**src/rtl/usb3_ep0_pkg.sv**
```systemverilog
// Shared definitions for the EP0 control-transfer sequencer: state encodings,
// standard request codes and the decoded SETUP packet layout.
package usb3_ep0_pkg;

  typedef enum logic [2:0] {
    ST_IDLE     = 3'd0,
    ST_SETUP    = 3'd1,
    ST_DECODE   = 3'd2,
    ST_REQ_WAIT = 3'd3,
    ST_DATA_IN  = 3'd4,
    ST_DATA_OUT = 3'd5,
    ST_STATUS   = 3'd6,
    ST_STALL    = 3'd7
  } ep0_state_t;

  localparam logic [7:0] REQ_GET_STATUS        = 8'd0;
  localparam logic [7:0] REQ_CLEAR_FEATURE     = 8'd1;
  localparam logic [7:0] REQ_SET_FEATURE       = 8'd3;
  localparam logic [7:0] REQ_SET_ADDRESS       = 8'd5;
  localparam logic [7:0] REQ_GET_DESCRIPTOR    = 8'd6;
  localparam logic [7:0] REQ_SET_DESCRIPTOR    = 8'd7;
  localparam logic [7:0] REQ_GET_CONFIGURATION = 8'd8;
  localparam logic [7:0] REQ_SET_CONFIGURATION = 8'd9;
  localparam logic [7:0] REQ_GET_INTERFACE     = 8'd10;
  localparam logic [7:0] REQ_SET_INTERFACE     = 8'd11;
  localparam logic [7:0] REQ_SYNCH_FRAME       = 8'd12;
  localparam logic [7:0] REQ_SET_SEL           = 8'd48;

  localparam logic       HOST_TO_DEVICE      = 1'b0;
  localparam logic       DEVICE_TO_HOST      = 1'b1;
  localparam logic [1:0] SETUP_TYPE_STANDARD = 2'b00;

  typedef struct packed {
    logic [7:0]  bm_request_type;
    logic [7:0]  b_request;
    logic [15:0] w_value;
    logic [15:0] w_index;
    logic [15:0] w_length;
  } setup_pkt_t;

  function automatic logic is_set_address(input setup_pkt_t p);
    return (p.bm_request_type[7]   == HOST_TO_DEVICE) &&
           (p.bm_request_type[6:5] == SETUP_TYPE_STANDARD) &&
           (p.bm_request_type[4:0] == 5'd0) &&
           (p.b_request            == REQ_SET_ADDRESS);
  endfunction

endpackage

```
**src/rtl/usb3_ep0_ctrl_seq_if.sv**
```systemverilog
// EP0 buffer / user-request signal bundle between the protocol layer, the
// user request logic (master side) and the control sequencer (slave side).
interface usb3_ep0_ctrl_seq_if;
    logic        setup_wren;
    logic [31:0] setup_data;
    logic        setup_commit;
    logic [10:0] setup_commit_len;
    logic        in_commit;
    logic [10:0] in_commit_len;
    logic        in_pkt_acked;
    logic        out_commit;
    logic [10:0] out_commit_len;
    logic        req_ack;
    logic        req_stall;
    logic        status_done;
    logic        set_address_ack;

    logic        request_valid;
    logic [7:0]  bmRequestType;
    logic [7:0]  bRequest;
    logic [15:0] wValue;
    logic [15:0] wIndex;
    logic [15:0] wLength;
    logic [2:0]  ctrl_state;
    logic [15:0] bytes_left;
    logic        enter_status;
    logic        ep0_stall;
    logic        set_address;
    logic [6:0]  dev_address;
    logic        err_setup_pkt;
    logic        setup_abort;
    logic        status_timeout;

    modport master (
        output setup_wren, setup_data, setup_commit, setup_commit_len,
               in_commit, in_commit_len, in_pkt_acked, out_commit, out_commit_len,
               req_ack, req_stall, status_done, set_address_ack,
        input  request_valid, bmRequestType, bRequest, wValue, wIndex, wLength,
               ctrl_state, bytes_left, enter_status, ep0_stall, set_address,
               dev_address, err_setup_pkt, setup_abort, status_timeout
    );

    modport slave (
        input  setup_wren, setup_data, setup_commit, setup_commit_len,
               in_commit, in_commit_len, in_pkt_acked, out_commit, out_commit_len,
               req_ack, req_stall, status_done, set_address_ack,
        output request_valid, bmRequestType, bRequest, wValue, wIndex, wLength,
               ctrl_state, bytes_left, enter_status, ep0_stall, set_address,
               dev_address, err_setup_pkt, setup_abort, status_timeout
    );
endinterface

```
**src/rtl/usb3_ep0_setup_cap.sv**
```systemverilog
// Two-word SETUP packet capture: counts written words, validates the commit
// and latches the decoded request fields when the packet is well formed.
module usb3_ep0_setup_cap
    import usb3_ep0_pkg::*;
(
    input  logic        local_clk,
    input  logic        reset_n,
    input  logic        start,
    input  logic        wren,
    input  logic        commit,
    input  logic [31:0] data,
    input  logic [10:0] commit_len,
    output logic        commit_ok,
    output logic        commit_bad,
    output setup_pkt_t  pkt
);

    logic [1:0]  word_cnt;
    logic [31:0] word0;
    logic [31:0] word1;

    assign commit_ok  = commit && (commit_len == 11'd8) && (word_cnt == 2'd2);
    assign commit_bad = commit && !commit_ok;

    // NOTE: sequential state uses <= so every flop samples pre-edge values;
    // the two word buffers are plain flops and are reset like the rest.
    always_ff @(posedge local_clk or negedge reset_n) begin
        if (!reset_n) begin
            word_cnt <= 2'd0;
            word0    <= '0;
            word1    <= '0;
            pkt      <= '0;
        end else begin
            if (start) begin
                word0    <= data;
                word_cnt <= 2'd1;
            end else if (wren) begin
                if (word_cnt == 2'd0) word0 <= data;
                else if (word_cnt == 2'd1) word1 <= data;
                if (word_cnt != 2'd3) word_cnt <= word_cnt + 2'd1;
            end else if (commit) begin
                word_cnt <= 2'd0;
            end

            if (commit_ok) begin
                pkt.bm_request_type <= word0[31:24];
                pkt.b_request       <= word0[23:16];
                pkt.w_value         <= {word0[7:0], word0[15:8]};
                pkt.w_index         <= {word1[23:16], word1[31:24]};
                pkt.w_length        <= {word1[7:0], word1[15:8]};
            end
        end
    end

endmodule

```
**src/rtl/usb3_ep0_ctrl_seq.sv**
```systemverilog
// EP0 control-transfer sequencer: SETUP -> DATA IN/OUT -> STATUS with wLength
// accounting, user request handshake, stall handling and status timeout.
module usb3_ep0_ctrl_seq
    import usb3_ep0_pkg::*;
#(
    parameter int MAX_PKT   = 512,
    parameter int STATUS_TO = 65535,
    parameter int TO_W      = 16
) (
    input logic               local_clk,
    input logic               reset_n,
    usb3_ep0_ctrl_seq_if.slave bus
);

    localparam logic [15:0]     MAX_PKT_W = 16'(MAX_PKT);
    localparam logic [TO_W-1:0] TO_LAST   = TO_W'(STATUS_TO - 1);
    localparam bit              TO_EN     = (STATUS_TO != 0);

    ep0_state_t      state, state_next;
    setup_pkt_t      pkt;
    logic            cap_start, cap_commit, commit_ok, commit_bad;
    logic            decode_addr, abort_evt, to_evt, last_pkt;
    logic [15:0]     bytes_left, in_len, out_len, in_take, in_rem, out_rem;
    logic [TO_W-1:0] to_cnt;
    logic            request_valid, enter_status, ep0_stall, set_address;
    logic            err_setup_pkt, setup_abort, status_timeout;
    logic [6:0]      dev_address;

    assign cap_start   = bus.setup_wren && (state != ST_SETUP);
    assign cap_commit  = bus.setup_commit && !bus.setup_wren && (state == ST_SETUP);
    assign decode_addr = (state == ST_DECODE) && !bus.setup_wren && is_set_address(pkt);

    assign in_len  = {5'd0, bus.in_commit_len};
    assign out_len = {5'd0, bus.out_commit_len};
    assign in_take = (in_len > bytes_left) ? bytes_left : in_len;  // over-long IN is truncated
    assign in_rem  = bytes_left - in_take;
    assign out_rem = bytes_left - out_len;

    usb3_ep0_setup_cap u_setup_cap (
        .local_clk  (local_clk),
        .reset_n    (reset_n),
        .start      (cap_start),
        .wren       (bus.setup_wren),
        .commit     (cap_commit),
        .data       (bus.setup_data),
        .commit_len (bus.setup_commit_len),
        .commit_ok  (commit_ok),
        .commit_bad (commit_bad),
        .pkt        (pkt)
    );

    // NOTE: every output of this block gets a default first, so no path can
    // leave one unassigned and infer a latch.
    always_comb begin
        state_next = state;
        abort_evt  = 1'b0;
        to_evt     = 1'b0;
        if (bus.setup_wren) begin
            state_next = ST_SETUP;
            abort_evt  = (state != ST_IDLE) && (state != ST_SETUP);
        end else begin
            case (state)
                ST_SETUP: begin
                    if (commit_ok)       state_next = ST_DECODE;
                    else if (commit_bad) state_next = ST_IDLE;
                end
                ST_DECODE: state_next = is_set_address(pkt) ? ST_STATUS : ST_REQ_WAIT;
                ST_REQ_WAIT: begin
                    if (bus.req_stall) state_next = ST_STALL;
                    else if (bus.req_ack) begin
                        if (pkt.w_length == 16'd0)                          state_next = ST_STATUS;
                        else if (pkt.bm_request_type[7] == DEVICE_TO_HOST) state_next = ST_DATA_IN;
                        else                                                state_next = ST_DATA_OUT;
                    end
                end
                ST_DATA_IN: if (bus.in_pkt_acked && last_pkt) state_next = ST_STATUS;
                ST_DATA_OUT: begin
                    if (bus.out_commit) begin
                        if (out_len > bytes_left)                            state_next = ST_STALL;
                        else if (out_rem == 16'd0 || out_len < MAX_PKT_W)   state_next = ST_STATUS;
                    end
                end
                ST_STATUS: begin
                    if (bus.status_done) state_next = ST_IDLE;
                    else if (TO_EN && to_cnt == TO_LAST) begin
                        state_next = ST_IDLE;
                        to_evt     = 1'b1;
                    end
                end
                default: ;
            endcase
        end
    end

    always_ff @(posedge local_clk or negedge reset_n) begin
        if (!reset_n) begin
            state          <= ST_IDLE;
            bytes_left     <= '0;
            last_pkt       <= 1'b0;
            to_cnt         <= '0;
            request_valid  <= 1'b0;
            enter_status   <= 1'b0;
            ep0_stall      <= 1'b0;
            set_address    <= 1'b0;
            dev_address    <= '0;
            err_setup_pkt  <= 1'b0;
            setup_abort    <= 1'b0;
            status_timeout <= 1'b0;
        end else begin
            state          <= state_next;
            request_valid  <= (state_next == ST_REQ_WAIT);
            enter_status   <= (state_next == ST_STATUS) && (state != ST_STATUS);
            ep0_stall      <= (state_next == ST_STALL);
            err_setup_pkt  <= commit_bad;
            setup_abort    <= abort_evt;
            status_timeout <= to_evt;
            to_cnt         <= (state == ST_STATUS) ? to_cnt + TO_W'(1) : '0;

            if (state == ST_DECODE && !bus.setup_wren) begin
                bytes_left <= pkt.w_length;
                last_pkt   <= 1'b0;
            end else if (state == ST_DATA_IN && bus.in_commit && !bus.setup_wren) begin
                bytes_left <= in_rem;
                last_pkt   <= (in_len < MAX_PKT_W) || (in_rem == 16'd0);
            end else if (state == ST_DATA_OUT && bus.out_commit && !bus.setup_wren &&
                         out_len <= bytes_left) begin
                bytes_left <= out_rem;
            end

            if (bus.set_address_ack) set_address <= 1'b0;
            else if (decode_addr)    set_address <= 1'b1;
            if (decode_addr) dev_address <= pkt.w_value[6:0];
        end
    end

    assign bus.ctrl_state     = state;
    assign bus.bytes_left     = bytes_left;
    assign bus.request_valid  = request_valid;
    assign bus.enter_status   = enter_status;
    assign bus.ep0_stall      = ep0_stall;
    assign bus.set_address    = set_address;
    assign bus.dev_address    = dev_address;
    assign bus.err_setup_pkt  = err_setup_pkt;
    assign bus.setup_abort    = setup_abort;
    assign bus.status_timeout = status_timeout;
    assign bus.bmRequestType  = pkt.bm_request_type;
    assign bus.bRequest       = pkt.b_request;
    assign bus.wValue         = pkt.w_value;
    assign bus.wIndex         = pkt.w_index;
    assign bus.wLength        = pkt.w_length;

endmodule

```
**src/flat_wrapper.sv**
```systemverilog
// flat-port wrapper written by rule: the top's interface ports become plain ports
module usb3_ep0_ctrl_seq_flat import usb3_ep0_pkg::*;
#(
    parameter int MAX_PKT   = 512,
    parameter int STATUS_TO = 65535,
    parameter int TO_W      = 16
)
  (local_clk, reset_n, bus_setup_wren, bus_setup_data, bus_setup_commit, bus_setup_commit_len, bus_in_commit, bus_in_commit_len, bus_in_pkt_acked, bus_out_commit, bus_out_commit_len, bus_req_ack, bus_req_stall, bus_status_done, bus_set_address_ack, bus_request_valid, bus_bmRequestType, bus_bRequest, bus_wValue, bus_wIndex, bus_wLength, bus_ctrl_state, bus_bytes_left, bus_enter_status, bus_ep0_stall, bus_set_address, bus_dev_address, bus_err_setup_pkt, bus_setup_abort, bus_status_timeout);
  usb3_ep0_ctrl_seq_if bus_i ();
  input logic local_clk;
  input logic reset_n;
  input wire logic [$bits(bus_i.setup_wren)-1:0] bus_setup_wren;
  input wire logic [$bits(bus_i.setup_data)-1:0] bus_setup_data;
  input wire logic [$bits(bus_i.setup_commit)-1:0] bus_setup_commit;
  input wire logic [$bits(bus_i.setup_commit_len)-1:0] bus_setup_commit_len;
  input wire logic [$bits(bus_i.in_commit)-1:0] bus_in_commit;
  input wire logic [$bits(bus_i.in_commit_len)-1:0] bus_in_commit_len;
  input wire logic [$bits(bus_i.in_pkt_acked)-1:0] bus_in_pkt_acked;
  input wire logic [$bits(bus_i.out_commit)-1:0] bus_out_commit;
  input wire logic [$bits(bus_i.out_commit_len)-1:0] bus_out_commit_len;
  input wire logic [$bits(bus_i.req_ack)-1:0] bus_req_ack;
  input wire logic [$bits(bus_i.req_stall)-1:0] bus_req_stall;
  input wire logic [$bits(bus_i.status_done)-1:0] bus_status_done;
  input wire logic [$bits(bus_i.set_address_ack)-1:0] bus_set_address_ack;
  output wire logic [$bits(bus_i.request_valid)-1:0] bus_request_valid;
  output wire logic [$bits(bus_i.bmRequestType)-1:0] bus_bmRequestType;
  output wire logic [$bits(bus_i.bRequest)-1:0] bus_bRequest;
  output wire logic [$bits(bus_i.wValue)-1:0] bus_wValue;
  output wire logic [$bits(bus_i.wIndex)-1:0] bus_wIndex;
  output wire logic [$bits(bus_i.wLength)-1:0] bus_wLength;
  output wire logic [$bits(bus_i.ctrl_state)-1:0] bus_ctrl_state;
  output wire logic [$bits(bus_i.bytes_left)-1:0] bus_bytes_left;
  output wire logic [$bits(bus_i.enter_status)-1:0] bus_enter_status;
  output wire logic [$bits(bus_i.ep0_stall)-1:0] bus_ep0_stall;
  output wire logic [$bits(bus_i.set_address)-1:0] bus_set_address;
  output wire logic [$bits(bus_i.dev_address)-1:0] bus_dev_address;
  output wire logic [$bits(bus_i.err_setup_pkt)-1:0] bus_err_setup_pkt;
  output wire logic [$bits(bus_i.setup_abort)-1:0] bus_setup_abort;
  output wire logic [$bits(bus_i.status_timeout)-1:0] bus_status_timeout;
  assign bus_i.setup_wren = bus_setup_wren;
  assign bus_i.setup_data = bus_setup_data;
  assign bus_i.setup_commit = bus_setup_commit;
  assign bus_i.setup_commit_len = bus_setup_commit_len;
  assign bus_i.in_commit = bus_in_commit;
  assign bus_i.in_commit_len = bus_in_commit_len;
  assign bus_i.in_pkt_acked = bus_in_pkt_acked;
  assign bus_i.out_commit = bus_out_commit;
  assign bus_i.out_commit_len = bus_out_commit_len;
  assign bus_i.req_ack = bus_req_ack;
  assign bus_i.req_stall = bus_req_stall;
  assign bus_i.status_done = bus_status_done;
  assign bus_i.set_address_ack = bus_set_address_ack;
  assign bus_request_valid = bus_i.request_valid;
  assign bus_bmRequestType = bus_i.bmRequestType;
  assign bus_bRequest = bus_i.bRequest;
  assign bus_wValue = bus_i.wValue;
  assign bus_wIndex = bus_i.wIndex;
  assign bus_wLength = bus_i.wLength;
  assign bus_ctrl_state = bus_i.ctrl_state;
  assign bus_bytes_left = bus_i.bytes_left;
  assign bus_enter_status = bus_i.enter_status;
  assign bus_ep0_stall = bus_i.ep0_stall;
  assign bus_set_address = bus_i.set_address;
  assign bus_dev_address = bus_i.dev_address;
  assign bus_err_setup_pkt = bus_i.err_setup_pkt;
  assign bus_setup_abort = bus_i.setup_abort;
  assign bus_status_timeout = bus_i.status_timeout;
  usb3_ep0_ctrl_seq #(.MAX_PKT(MAX_PKT), .STATUS_TO(STATUS_TO), .TO_W(TO_W)) u_core (.local_clk(local_clk), .reset_n(reset_n), .bus(bus_i));
endmodule
```
**config.mk**
```make
export PLATFORM = asap7
export DESIGN_NAME = usb3_ep0_ctrl_seq_flat
export DESIGN_NICKNAME = d
export VERILOG_FILES = /design/src/rtl/usb3_ep0_pkg.sv /design/src/rtl/usb3_ep0_ctrl_seq_if.sv /design/src/rtl/usb3_ep0_setup_cap.sv /design/src/rtl/usb3_ep0_ctrl_seq.sv /design/src/flat_wrapper.sv
export SDC_FILE = /design/constraint.sdc
export NUM_CORES = 1
export LEC_CHECK = 0
export ABC_CLOCK_PERIOD_IN_PS = 380
export BUFFER_PORTS_ARGS = -buffer_cell BUFx3_ASAP7_75t_R
export CAP_MARGIN = 10
export CORE_ASPECT_RATIO = 2
export CORE_MARGIN = 1
export CORE_UTILIZATION = 54
export CORNER = BC
export CTS_CLUSTER_DIAMETER = 50
export DETAILED_ROUTE_END_ITERATION = 8
export PLACE_DENSITY = 0.76
export SYNTH_ARGS = -nofsm -noshare
export SYNTH_HDL_FRONTEND = slang
export SYNTH_SLANG_ARGS = --single-unit
```
**constraint.sdc**
```tcl
# times in ps, capacitances in fF
create_clock -name local_clk -period 380 [get_ports local_clk]
set_input_delay 38 -clock local_clk [delete_from_list [all_inputs] [get_ports local_clk]]
set_output_delay 38 -clock local_clk [all_outputs]
set_load 1 [all_outputs]
```
# ---- Word-level counts from Yosys, hierarchy flattened
# Cells that the tools add are included.
dict set report totals {
  out_inout_bits 97
  reg_bits 180
  in_bits 76
  word_cells 125
}
dict set report classes {
  order_cmp 5
  n_reduce_logical 39
  n_mux 36
  eq_ne 18
  n_bitwise 3
  addsub 4
}
# cell n
set op_table {}
lappend op_table {{$mux W32} 3}
lappend op_table {{$mux W16} 5}
lappend op_table {{$logic_not A16 Y1} 3}
lappend op_table {{$mux W3} 13}
lappend op_table {{$gt A11 B16 Y1} 2}
lappend op_table {{$lt A11 B10 Y1 const B} 2}
lappend op_table {{$logic_and A1 B1 Y1} 19}
lappend op_table {{$pmux W3 S6} 1}
lappend op_table {{$add A16 B1 Y16 const B} 1}
lappend op_table {{$eq A16 B16 Y1 const B} 1}
lappend op_table {{$le A11 B16 Y1} 1}
lappend op_table {{$sub A16 B11 Y16} 1}
lappend op_table {{$sub A16 B16 Y16} 1}
lappend op_table {{$eq A3 B3 Y1 const B} 5}
lappend op_table {{$eq A11 B4 Y1 const B} 1}
lappend op_table {{$mux W1} 10}
lappend op_table {{$eq A3 B2 Y1 const B} 3}
lappend op_table {{$reduce_bool A3 Y1} 3}
lappend op_table {{$eq A8 B3 Y1 const B} 1}
lappend op_table {{$mux W2} 4}
lappend op_table {{$reduce_bool A2 Y1} 4}
lappend op_table {{$ne A3 B1 Y1 const B} 2}
lappend op_table {{$logic_not A5 Y1} 1}
lappend op_table {{$logic_not A2 Y1} 2}
lappend op_table {{11 further kinds} 16}

# ---- Longest topological paths before layout
# Gate-level depths: netlist of run 1.
dict set report depth {
  word_depth 13
  ltp_mapped 16
  ltp_nobuf 14
}

# ---- Hierarchy
# A second synthesis of run 1 with hierarchy kept.
dict set report hier_totals {
  cells_unflattened 1039
  hier_area_um2 150.364
}
# module instances cells_each seq_area_each_um2 area_each_um2
set by_module_without_submodules {}
lappend by_module_without_submodules {usb3_ep0_setup_cap 1 507 49.280 81.998}
lappend by_module_without_submodules {usb3_ep0_ctrl_seq 1 532 18.954 68.366}

# ---- Worst setup path before layout of run 1
# Ideal clock, no wire load.
dict set report synth_timing {
  kind {flip-flop to flip-flop}
  start {reg u_core.bytes_left[0] (netlist: u_core.bus.bytes_left[0])}
  end {reg u_core.bytes_left[6] (netlist: u_core.bus.bytes_left[6])}
  arrival_time_ps 342.5
  period_less_slack_ps 357.4
  setup_time_ps 14.9
  stages_incl_launch_ff 17
  path_buffers 2
  path_slack_ps 22.6
  required_ps 365.1
  cell_sequence {DFFASRHQNx1 > BUFx2 > AND2x2 > FAx1 > INVx1 > FAx1 > INVx1 > MAJx2 > MAJx2 > OR2x2 > AO221x1 > AO22x1 > AO32x1 > BUFx2 > NOR2x1 > OA211x2 > AO221x1}
}
dict set report synth_via {
  elab_chain_len 5
  word_cells_on_any_way 10
  cone_classes {add/sub (2); order compare (2); mux (4); reduce/logical (2)}
}
# element line_no
set synth_lines {}
lappend synth_lines {{from (decl)} usb3_ep0_ctrl_seq.sv:23} ;# logic [15:0] bytes_left, in_len, out_len, in_take, in_rem, out_rem;
lappend synth_lines {{from (signal assigned)} usb3_ep0_ctrl_seq.sv:120} ;# bytes_left <= pkt.w_length;
lappend synth_lines {{from (signal assigned)} usb3_ep0_ctrl_seq.sv:123} ;# bytes_left <= in_rem;
lappend synth_lines {{from (signal assigned)} usb3_ep0_ctrl_seq.sv:127} ;# bytes_left <= out_rem;
lappend synth_lines {{$gt A11 B16 Y1} usb3_ep0_ctrl_seq.sv:35} ;# assign in_take = (in_len > bytes_left) ? bytes_left : in_len;
lappend synth_lines {{$mux W16} usb3_ep0_ctrl_seq.sv:35}
lappend synth_lines {{$sub A16 B16 Y16} usb3_ep0_ctrl_seq.sv:36} ;# assign in_rem = bytes_left - in_take;
lappend synth_lines {{$mux W16} usb3_ep0_ctrl_seq.sv:122} ;# end else if (state == ST_DATA_IN && bus.in_commit && !bus.setup_wren) begin
lappend synth_lines {{$mux W16} usb3_ep0_ctrl_seq.sv:119} ;# if (state == ST_DECODE && !bus.setup_wren) begin
# Parallel ways exist; a longest one is shown, timed or not. The select of a mux whose other input is x is not followed.
# A chain may end at the register's enable or synchronous reset.

# ---- Worst setup path after layout of run 1
dict set report layout_timing {
  start {reg u_core.bytes_left[0] (netlist: u_core.bus.bytes_left[0])}
  end {reg u_core.bytes_left[12] (netlist: u_core.bus.bytes_left[12])}
}
# The elaborated chain is that of the path after synthesis.

==> results of run 1 <==
-- power by group --
part	switching [mW]	internal, mW
logic	0.183	0.204
clock network	0.345	0.435
registers	0.0772	0.611
-- sequential cells by signal, indices dropped and copies added (netlist names) --
register / flops
u_core.u_setup_cap.word_cnt: 2
u_core.u_setup_cap.pkt: 64
u_core.bus.ep0_stall: 1
u_core.bus.set_address: 1
u_core.bus.dev_address: 7
u_core.to_cnt: 16
u_core.u_setup_cap.word0: 32
u_core.bus.ctrl_state: 3
u_core.bus.bytes_left: 16
u_core.last_pkt: 1
u_core.u_setup_cap.word1: 32
u_core.bus.status_timeout: 1
u_core.bus.setup_abort: 1
u_core.bus.enter_status: 1
u_core.bus.request_valid: 1
u_core.bus.err_setup_pkt: 1
-- synth_stat cells (21+ instances only) --
| cell | count | area share, % |
|---|---|---|
| AND3x1 | 29 | 1.8 |
| OR3x1 | 23 | 1.4 |
| NOR2x1 | 73 | 4.4 |
| NAND2x1 | 95 | 5.7 |
| XOR2x2 | 24 | 2.7 |
| OA21x2 | 92 | 6.5 |
| DFFASRHQNx1 | 180 | 47 |
| BUFx2 | 47 | 2.4 |
| INVx1 | 119 | 3.6 |
| OR2x2 | 21 | 1.3 |
| AO21x1 | 105 | 6.3 |
-- metal layers --
layer | vias up | wire length, microns
M1 | 3946 | -
M2 | 5925 | 1020
M3 | 655 | 1960
M4 | 116 | 291
M5 | 0 | 125
M6 | 0 | 0
M7 | - | 0
-- layout make-up --
| class | count | area, sq um | area share [%] |
|---|---|---|---|
| tie cells | 180 | 7.87 | 4.32 |
| multi-input cells | 644 | 66.5 | 36.4 |
| well taps | 170 | 4.96 | 2.72 |
| inverters | 119 | 5.21 | 2.85 |
| flip-flops and latches | 180 | 68.2 | 37.4 |
| clock inverters | 15 | 3.11 | 1.70 |
| repair buffers | 248 | 21.2 | 11.6 |
| clock buffers | 17 | 5.31 | 2.91 |
-- worst max path at each step --
stage | startpoint | end | slack, ps
after floorplan | u_core.bus.bytes_left[0] | u_core.bus.bytes_left[6] | 23
after global placement | bus_out_commit_len[0] | u_core.bus.bytes_left[12] | 35
after global routing | u_core.bus.bytes_left[0] | u_core.bus.bytes_left[12] | 23
final | u_core.bus.bytes_left[0] | u_core.bus.bytes_left[12] | 30
after detailed placement | bus_out_commit_len[0] | u_core.bus.bytes_left[12] | 32
after CTS | u_core.bus.bytes_left[0] | u_core.bus.bytes_left[12] | 32
-- metrics by stage --
stage	std cells	power, mW	hold WS (ps)	cell area, sq um
floorplan	1183	0.987	21.1	153
global placement	1493	1.07	39.0	170
detailed placement	1493	1.07	40.6	170
CTS	1572	1.86	0.00657	182
global route	1573	1.90	0.236	182
finish	1573	1.86	1.85	182
-- placed cells by master (no fill, tap or decap), drive strengths merged --
cell type / netlist / layout
MAJ: 14 / 14
AO21: 106 / 106
CKINVDC: 0 / 7
AND5: 5 / 5
AOI211: 2 / 2
AO221: 12 / 12
OR3: 23 / 23
BUF: 60 / 265
NOR2: 73 / 73
AO32: 4 / 4
OR4: 12 / 12
OA21: 92 / 92
AO22: 8 / 8
TIEHI: 1 / 180
NAND2: 95 / 95
AND2: 20 / 20
OAI21: 15 / 15
AND3: 31 / 31
OAI22: 4 / 4
INV: 119 / 127
OR5: 4 / 4
XNOR2: 12 / 12
OA22: 5 / 5
FA: 2 / 2
DFFASRHQN: 180 / 180
AO211: 1 / 1
AND4: 17 / 17
NAND3: 3 / 3
OA211: 20 / 20
XOR2: 27 / 27
AOI21: 10 / 10
OR2: 21 / 21
AOI22: 6 / 6
-- tightest hold or removal path: cells and delay by family --
kind	cells	cell delay [ps]
buffers and inverters	2	22
AOI/OAI and AO/OA	1	14
-- logic make-up (layout without fill, tap and decap cells) --
group,Yosys count,after routing,share of synthesized area [%]
adder cells (fa/ha/maj),16,16,1.55
XOR/XNOR,39,39,4.35
flip-flops,180,180,47.1
other,1,180,0.0302
AO/OA/AOI/OAI,285,285,20.7
buffers and inverters,179,399,7.03
AND/OR/NAND/NOR,304,304,19.2
-- what timing repair did --
item / CTS / global route
hold buffers: 47 / 1
hold endpoints to repair: 69 / 3
resized for setup: 0 / 0
==> flow_metrics.tcl, run 1 <==
set metrics [dict create \
    status "finished clean" \
    start_util_pct 54.9 \
    max_stage_delay_ps 43 \
    crit_fanout 17 \
    worst_pin_slew_ps 218 \
    synth_cell_types 40 \
    routedWlPerCell_microns 2.16 \
    power.leakage_nw 103 \
    synth_area_sq_um 145 \
    hp-start "bus_setup_data[18]" \
    initialDrtViolationCount 258 \
    place_hpwl_microns 2620 \
    io_buffers 172 \
    std_cell_rows 85 \
    cp-start-kind "flip-flop" \
    hold_path_class "in2reg" \
    die_area_sq_um 342 \
    grt_max_degree 91 \
    fp.coreArea_sq_um 264 \
    crit_buf_inv 3 \
    track_usage_pct 12.2 \
    ys_seq_area_share_pct 47.1 \
    maxSlewViolCount 0 \
    finalSetupTns_ps 0 \
    ios 173 \
    fin_nets 1468 \
    firstDrtPassIters 4 \
    ctsHtreeMaxLevel 4 \
    post-place-ws_ps 32.5 \
    relSlewSlack_pct 31.8 \
    drc 0 \
    post-cts-setup-buffer-count 0 \
    fmax_mhz 2860 \
    grtUsagem3_pct 28.7 \
    rr_endpoint "u_core.bus.bytes_left[12]" \
    period_share_pct 92.1 \
    critPathKind "reg2reg" \
    critical_path_depth 14 \
    rr_startpoint "u_core.bus.bytes_left[0]" \
    post-route-min-period_ps 350 \
    vias 10642 \
    grt_pass1_wl_microns 5270 \
    layout-drive-gt1-share_pct 35.4 \
    power.density_mw_per_mm2 10200 \
    setup_violations 0 \
    slowest_stage "DFFASRHQNx1" \
    busiest_layer "M3" \
    finalHoldViolCount 0 \
    die_h_microns 25.2 \
    place.gp.congestion 0.576 \
    async_flop_share_pct 100 \
    holdPathEnd "u_core.u_setup_cap.word1[18]" \
    area_delta_synth_final_pct 25.9 \
    maxCapViolations 0 \
    root_buffer "BUFx8" \
    diodes 0 \
    ys_seq_elements 180 \
    clock_skew_ps 8.77 \
    grt_pass1_vias 10253 \
    cts_buffers 17 \
    overflow 0 \
    cts_buffer_depth 2 \
    postSynthCellCount 1004 \
    finalWirelength_microns 3400 \
    synth_area_per_cell_sq_um 0.144 \
    chipWidth_microns 13.6 \
    utilization_pct 69.1 \
    ir_drop_v 0.00415 \
    cts.sinks 180 \
    insertion_delay_ps 63 \
    crit_family "compound AO/OA/AOI/OAI gates" \
    yosys_warnings 1 \
    grt_util_m2_pct 23.2 \
    rsz0062_at_grt "no" \
    holdPathStages 3 \
    cts.clk_slew.worst_paths_ps 12 \
    vias_per_cell 6.77 \
    synthFlopType "DFFASRHQNx1" \
    r2r_slack_ps 30 \
    cts_tree "done" \
    grtUsagem4_pct 3.12 \
    antenna_left 0 \
    arrival_ps 391 \
    reg2reg_depth 14 \
    setup_slack_ps 30.1 \
    end_kind "flip-flop" \
    num-fill-cells 1398 \
    cp_cell_sequence "AND2x2 -> FAx1 -> INVx1 -> FAx1 -> INVx1 -> MAJx2 -> MAJx2 -> OR2x2 -> AO221x1 -> AO22x1 -> AO32x1 -> BUFx3 -> AO21x1 -> OAI22x1" \
    worst_ep_required_time_ps 422 \
]
(Power assumes the default switching activity.)
==> inputs of run 2 (changes only) <==
--- a/config.mk
+++ b/config.mk
@@ -5,9 +5,9 @@
 export SDC_FILE = /design/constraint.sdc
 export NUM_CORES = 1
 export LEC_CHECK = 0
-export ABC_CLOCK_PERIOD_IN_PS = 380
+export ABC_CLOCK_PERIOD_IN_PS = 420
 export BUFFER_PORTS_ARGS = -buffer_cell BUFx3_ASAP7_75t_R
-export CAP_MARGIN = 10
+export CAP_MARGIN = 20
 export CORE_ASPECT_RATIO = 2
 export CORE_MARGIN = 1
 export CORE_UTILIZATION = 54
==> constraint.sdc (replaced) <==
# times in ps, capacitances in fF
create_clock -name local_clk -period 420 [get_ports local_clk]
set_input_delay 42 -clock local_clk [delete_from_list [all_inputs] [get_ports local_clk]]
set_output_delay 42 -clock local_clk [all_outputs]
set_load 1 [all_outputs]
==> run 2 against run 1 <==
The flow now finishes with violations (hold timing). Via count decreased by 1.6%. Clock power down 9.2%. Power down 9.9%. Sequential power decreased by 8.9%. Cell count down 1.7%. Register-to-register slack got worse by 3 ps. Global-route usage decreased by 0.37 points. First-iteration DRC count shrank 26%.
==> flow_metrics.tcl, run 2 (same netlist as run 1, synthesis figures left out) <==
set metrics [dict create \
    switching_share_pct 32.7 \
    rsz0062_at_grt "no" \
    worst_pin_slew_ps 202 \
    maxSlewViolCount 0 \
    post-route-min-period_ps 392 \
    power_frac_seq_pct 37.5 \
    area_delta_synth_final_pct 24.6 \
    end_kind "flip-flop" \
    register_area_sq_um 68.2 \
    cp-start-kind "flip-flop" \
    largest_register_ffs 64 \
    layout-drive-gt1-share_pct 34.1 \
    fin_area_sq_um 181 \
    ctsResizeCount 0 \
    ios 173 \
    ctsHtreeMaxLevel 4 \
    die_area_sq_um 342 \
    cts_buffer_depth 2 \
    crit_fanout 17 \
    cts_tree "done" \
    start_util_pct 54.9 \
    num-fill-cells 1421 \
    relSlewSlack_pct 37.0 \
    root_buffer "BUFx8" \
    overflow 0 \
    combPwrFrac_pct 20.2 \
    worst_ep_required_time_ps 472 \
    max_stage_delay_ps 59 \
    track_usage_pct 11.8 \
    top_regs "u_core.u_setup_cap.pkt x64, u_core.u_setup_cap.word0 x32, u_core.u_setup_cap.word1 x32" \
    routedWlPerCell_microns 2.11 \
    clock_skew_ps 7.84 \
    fin_nets 1441 \
    arrival_ps 444 \
    place_area_sq_um 169 \
    insertion_delay_ps 63 \
    setup_slack_ps 27.6 \
    grt_pass1_vias 9993 \
    fmax_mhz 2550 \
    finalHoldViolCount 1 \
    firstDrtPassIters 4 \
    ir_drop_v 0.00383 \
    p_clk_share_pct 42.3 \
    post-place-ws_ps 41.5 \
    whs_ps -0.186 \
    cp_cell_sequence "AND2x2 -> FAx1 -> INVx1 -> FAx1 -> INVx1 -> MAJx2 -> MAJx2 -> OR2x2 -> AO221x1 -> AO22x1 -> AO32x1 -> BUFx3 -> AO21x1 -> AO221x1" \
    cts.clk_slew.worst_paths_ps 13 \
    grt_pass1_wl_microns 5120 \
    most-common-layout-cells "180 x DFFASRHQNx1, 180 x TIEHIx1, 179 x BUFx3, 119 x INVx1, 105 x AO21x1" \
    vias_per_cell 6.78 \
    place_hpwl_microns 2490 \
    cts.sinks 180 \
    post-cts-setup-buffer-count 0 \
    chipWidth_microns 13.6 \
    initialDrtViolationCount 191 \
    top_register "u_core.u_setup_cap.pkt" \
    p_int_mw 1.13 \
    status "complete, but fails checks" \
    std_cell_rows 85 \
    setup_violations 0 \
    power.density_mw_per_mm2 9270 \
    grt_max_degree 90 \
    diodes 0 \
    fp.coreArea_sq_um 264 \
    drc 0 \
    critPathKind "reg2reg" \
    multiInputGateArea_sq_um 66.5 \
    power.leakage_nw 101 \
    slowest_stage "DFFASRHQNx1" \
    io_buffers 172 \
    antenna_left 0 \
    vias 10477 \
    maxCapViolations 0 \
    period_share_pct 93.4 \
    finalSetupTns_ps 0 \
    hold_path_class "in2async" \
    violations "hold timing" \
    die_h_microns 25.2 \
    place.gp.congestion 0.568 \
    finalWirelength_microns 3270 \
    power_switching_uw 547 \
    cts_buffers 17 \
]
## run 2: changes by cell type in the layout (fill, tap and decap cells not counted), sizes merged
cell     delta
INV         -2
BUF        -27
CKINVDC     +2
## run 2: per-stage QoR
step	std cells	power [mW]	utilization [%]	hold slack, ps
detailed placement	1477	0.963	64.0	39.9
global placement	1477	0.960	64.0	39.2
CTS	1545	1.68	68.4	0.522
finish	1546	1.67	68.4	-0.186
global route	1546	1.72	68.4	1.60
floorplan	1183	0.893	-	25.1
## run 2: final cells by class
class	count	share of cell area, %
Clock buffer	17	2.94
Tie cell	180	4.36
Clock inverter	15	1.91
Tap cell	170	2.75
Timing Repair Buffer	221	10.5
Sequential cell	180	37.8
Multi-Input combinational cell	644	36.8
Inverter	119	2.88
## run 2: timing repair
item | in CTS | in global routing
setup endpoints to repair | 0 | 0
hold buffers | 36 | 1
endpoints found under the hold margin | 68 | 1
## run 2: path summary, 6_finish.rpt
kind | startpoint | end | slack [ps] | cells after the start
worst max-delay path | u_core.bus.bytes_left[0] | u_core.bus.bytes_left[13] | 28 | 14
worst min-delay path | reset_n | u_core.u_setup_cap.pkt[46] | -0.2 | 1
min in group local_clk | bus_setup_commit | u_core.bus.err_setup_pkt | 4 | 3
worst max register to register | u_core.bus.bytes_left[0] | u_core.bus.bytes_left[13] | 28 | 14
max in group asynchronous | reset_n | u_core.to_cnt[4] | 296 | 2
worst min register to register | u_core.bus.set_address | u_core.bus.set_address | 41 | 1
## run 2: worst max-delay path, delay by kind of cell, from the launching register on
kind,cells,cell delay (ps)
adders and majority gates,4,85
AOI/OAI and AO/OA,5,131
DFF,1,59
and+or+nand+nor,2,43
buffers and inverters,3,56
## run 2: power by group through the flow
stage               Clock, mW  Sequential (mW)  Combinational [mW]
floorplan                   0            0.622               0.271
global placement            0            0.636               0.324
detailed placement          0            0.636               0.326
CTS                     0.713            0.627               0.336
global route            0.733            0.632               0.352
finish                  0.708            0.627               0.338
## run 2: metal layers
layer	global-route usage [%]	vias up	routed length, microns
M1	-	3892	-
M2	22.9	5840	1010
M3	27.0	628	1840
M4	3.53	117	284
M5	3.81	0	134
M6	0	0	0
M7	0	-	0
==> inputs of run 3 (changes only) <==
--- a/config.mk
+++ b/config.mk
@@ -14,6 +14,7 @@
 export CORNER = BC
 export CTS_CLUSTER_DIAMETER = 50
 export DETAILED_ROUTE_END_ITERATION = 8
+export HOLD_SLACK_MARGIN = 2.0
 export PLACE_DENSITY = 0.76
 export SYNTH_ARGS = -nofsm -noshare
 export SYNTH_HDL_FRONTEND = slang
==> run 3 against run 2 <==
Sequential power barely moved. Global-route usage barely moved. Critical path depth did not move. The flow now finishes without violations. Via count fell by 0.28%. First-iteration DRC count rose by 15%. Clock-buffer cell count did not move. Critical endpoint unchanged. Flip-flop and latch count did not move. Register-to-register slack barely moved. Highest routed layer unchanged. Combinational power barely moved. Non-clock buffer count rose by 3. Core utilization rose by 0.083 points. Power barely moved.
==> flow_metrics.tcl, run 3 (same netlist as run 1, synthesis figures left out) <==
set metrics [dict create \
    status "finished clean" \
    reg2reg_depth 14 \
    rr_endpoint "u_core.bus.bytes_left[13]" \
    cts_buffers 17 \
    cts_tree "done" \
    critPathKind "reg2reg" \
    maxCapViolations 0 \
    crit_buf_inv 3 \
    worst_ep_required_time_ps 472 \
    die_area_sq_um 342 \
    period_share_pct 93.5 \
    cts_buffer_depth 2 \
    drc 0 \
    power.density_mw_per_mm2 9260 \
    fmax_mhz 2550 \
    antenna_left 0 \
    chipWidth_microns 13.6 \
    place_hpwl_microns 2490 \
    ios 173 \
    finalWirelength_microns 3270 \
    fin_nets 1444 \
    overflow 0 \
    crit_family "compound AO/OA/AOI/OAI gates" \
    grt_pass1_wl_microns 5120 \
    rr_startpoint "u_core.bus.bytes_left[0]" \
    finalHoldViolCount 0 \
    r2r_slack_ps 27 \
    power.leakage_nw 101 \
    track_usage_pct 11.8 \
    cp-start-kind "flip-flop" \
    root_buffer "BUFx8" \
    largest_register_ffs 64 \
    vias 10448 \
    ir_drop_v 0.00383 \
    utilization_pct 68.5 \
    fp.coreArea_sq_um 264 \
    finalSetupTns_ps 0 \
    setup_violations 0 \
    top_regs "u_core.u_setup_cap.pkt x64, u_core.u_setup_cap.word0 x32, u_core.u_setup_cap.word1 x32" \
    io_buffers 172 \
    std_cell_rows 85 \
    place.gp.congestion 0.568 \
    post-route-min-period_ps 393 \
    max_stage_delay_ps 58 \
    crit_start "u_core.bus.bytes_left[0]" \
    slowest_stage "DFFASRHQNx1" \
    worst_pin_slew_ps 176 \
    die_h_microns 25.2 \
    maxSlewViolCount 0 \
    dp_cells 1477 \
    fin_cells 1549 \
    rsz0062_at_grt "no" \
    cts.clk_slew.worst_paths_ps 12 \
    cp_cell_sequence "AND2x2 -> FAx1 -> INVx1 -> FAx1 -> INVx1 -> MAJx2 -> MAJx2 -> OR2x2 -> AO221x1 -> AO22x1 -> AO32x1 -> BUFx3 -> AO21x1 -> AO221x1" \
    insertion_delay_ps 63 \
    endpoint "u_core.bus.bytes_left[13]" \
    critical_path_depth 14 \
    clock_skew_ps 7.73 \
    routedWlPerCell_microns 2.11 \
    firstDrtPassIters 4 \
    crit_fanout 17 \
    end_kind "flip-flop" \
    ctsHtreeMaxLevel 4 \
    top_register "u_core.u_setup_cap.pkt" \
    arrival_ps 444 \
    hold_path_class "in2reg" \
    layout-drive-gt1-share_pct 34.2 \
    grt_pass1_vias 10006 \
    initialDrtViolationCount 219 \
    whs_ps 4.24 \
    area_delta_synth_final_pct 24.8 \
    post-cts-setup-buffer-count 0 \
    start_util_pct 54.9 \
    grt_max_degree 90 \
    most-common-layout-cells "180 x DFFASRHQNx1, 180 x TIEHIx1, 179 x BUFx3, 119 x INVx1, 105 x AO21x1" \
    cts.sinks 180 \
    relSlewSlack_pct 45.1 \
    vias_per_cell 6.74 \
    diodes 0 \
]
run 3: cell count changes in the layout (fill, tap and decap cells not counted), sizes merged:
cell and delta:
BUF +3
run 3: cell type report:
class	count	area (sq um)
flip-flops and latches	180	68.2
clock inverters	15	3.46
fillers	1421	83.2
multi-input cells	644	66.5
tie cells	180	7.87
repair buffers	224	19.3
clock buffers	17	5.31
inverters	119	5.21
well taps	170	4.96
run 3: worst min path at each step:
stage,from,to,depth (start not counted)
detailed placement,u_core.bus.set_address,u_core.bus.set_address,1
finish,bus_setup_data[8],u_core.u_setup_cap.word1[8],3
global placement,u_core.bus.set_address,u_core.bus.set_address,1
floorplan,reset_n,u_core.bus.bytes_left[0],0
global route,bus_setup_data[25],u_core.u_setup_cap.word1[25],3
CTS,bus_setup_data[25],u_core.u_setup_cap.word1[25],3
run 3: timing repair:
| action | in CTS | in global routing |
|---|---|---|
| resized for setup | 0 | 0 |
| hold endpoints to repair | 71 | 1 |
| hold buffers | 39 | 1 |
run 3: power breakdown:
part | internal (mW) | leakage (nW) | switching, mW | total [mW]
clock | 0.394 | 6.71 | 0.314 | 0.708
combinational | 0.180 | 75.5 | 0.158 | 0.338
sequential | 0.552 | 19.3 | 0.0747 | 0.627
total | 1.13 | 101 | 0.547 | 1.67
run 3: tightest hold or removal path, stage by stage:
cell and delay (ps):
BUFx2 11, BUFx3 12, AO21x1 14
run 3: metal layers:
layer	track usage [%]	share of wire (%)	routed length [microns]
M2	22.9	31	1010
M3	27.1	56	1840
M4	3.53	8.8	288
M5	3.78	4.0	132
M6	0	0	0
M7	0	0	0
run 3: through the flow:
stage / setup slack [ps] / total power, mW / cell area [sq um]
finish: 27.4 / 1.67 / 181
global route: 19.5 / 1.72 / 181
CTS: 36.0 / 1.68 / 181
detailed placement: 41.5 / 0.963 / 169
global placement: 45.2 / 0.960 / 169
floorplan: 62.7 / 0.893 / 153
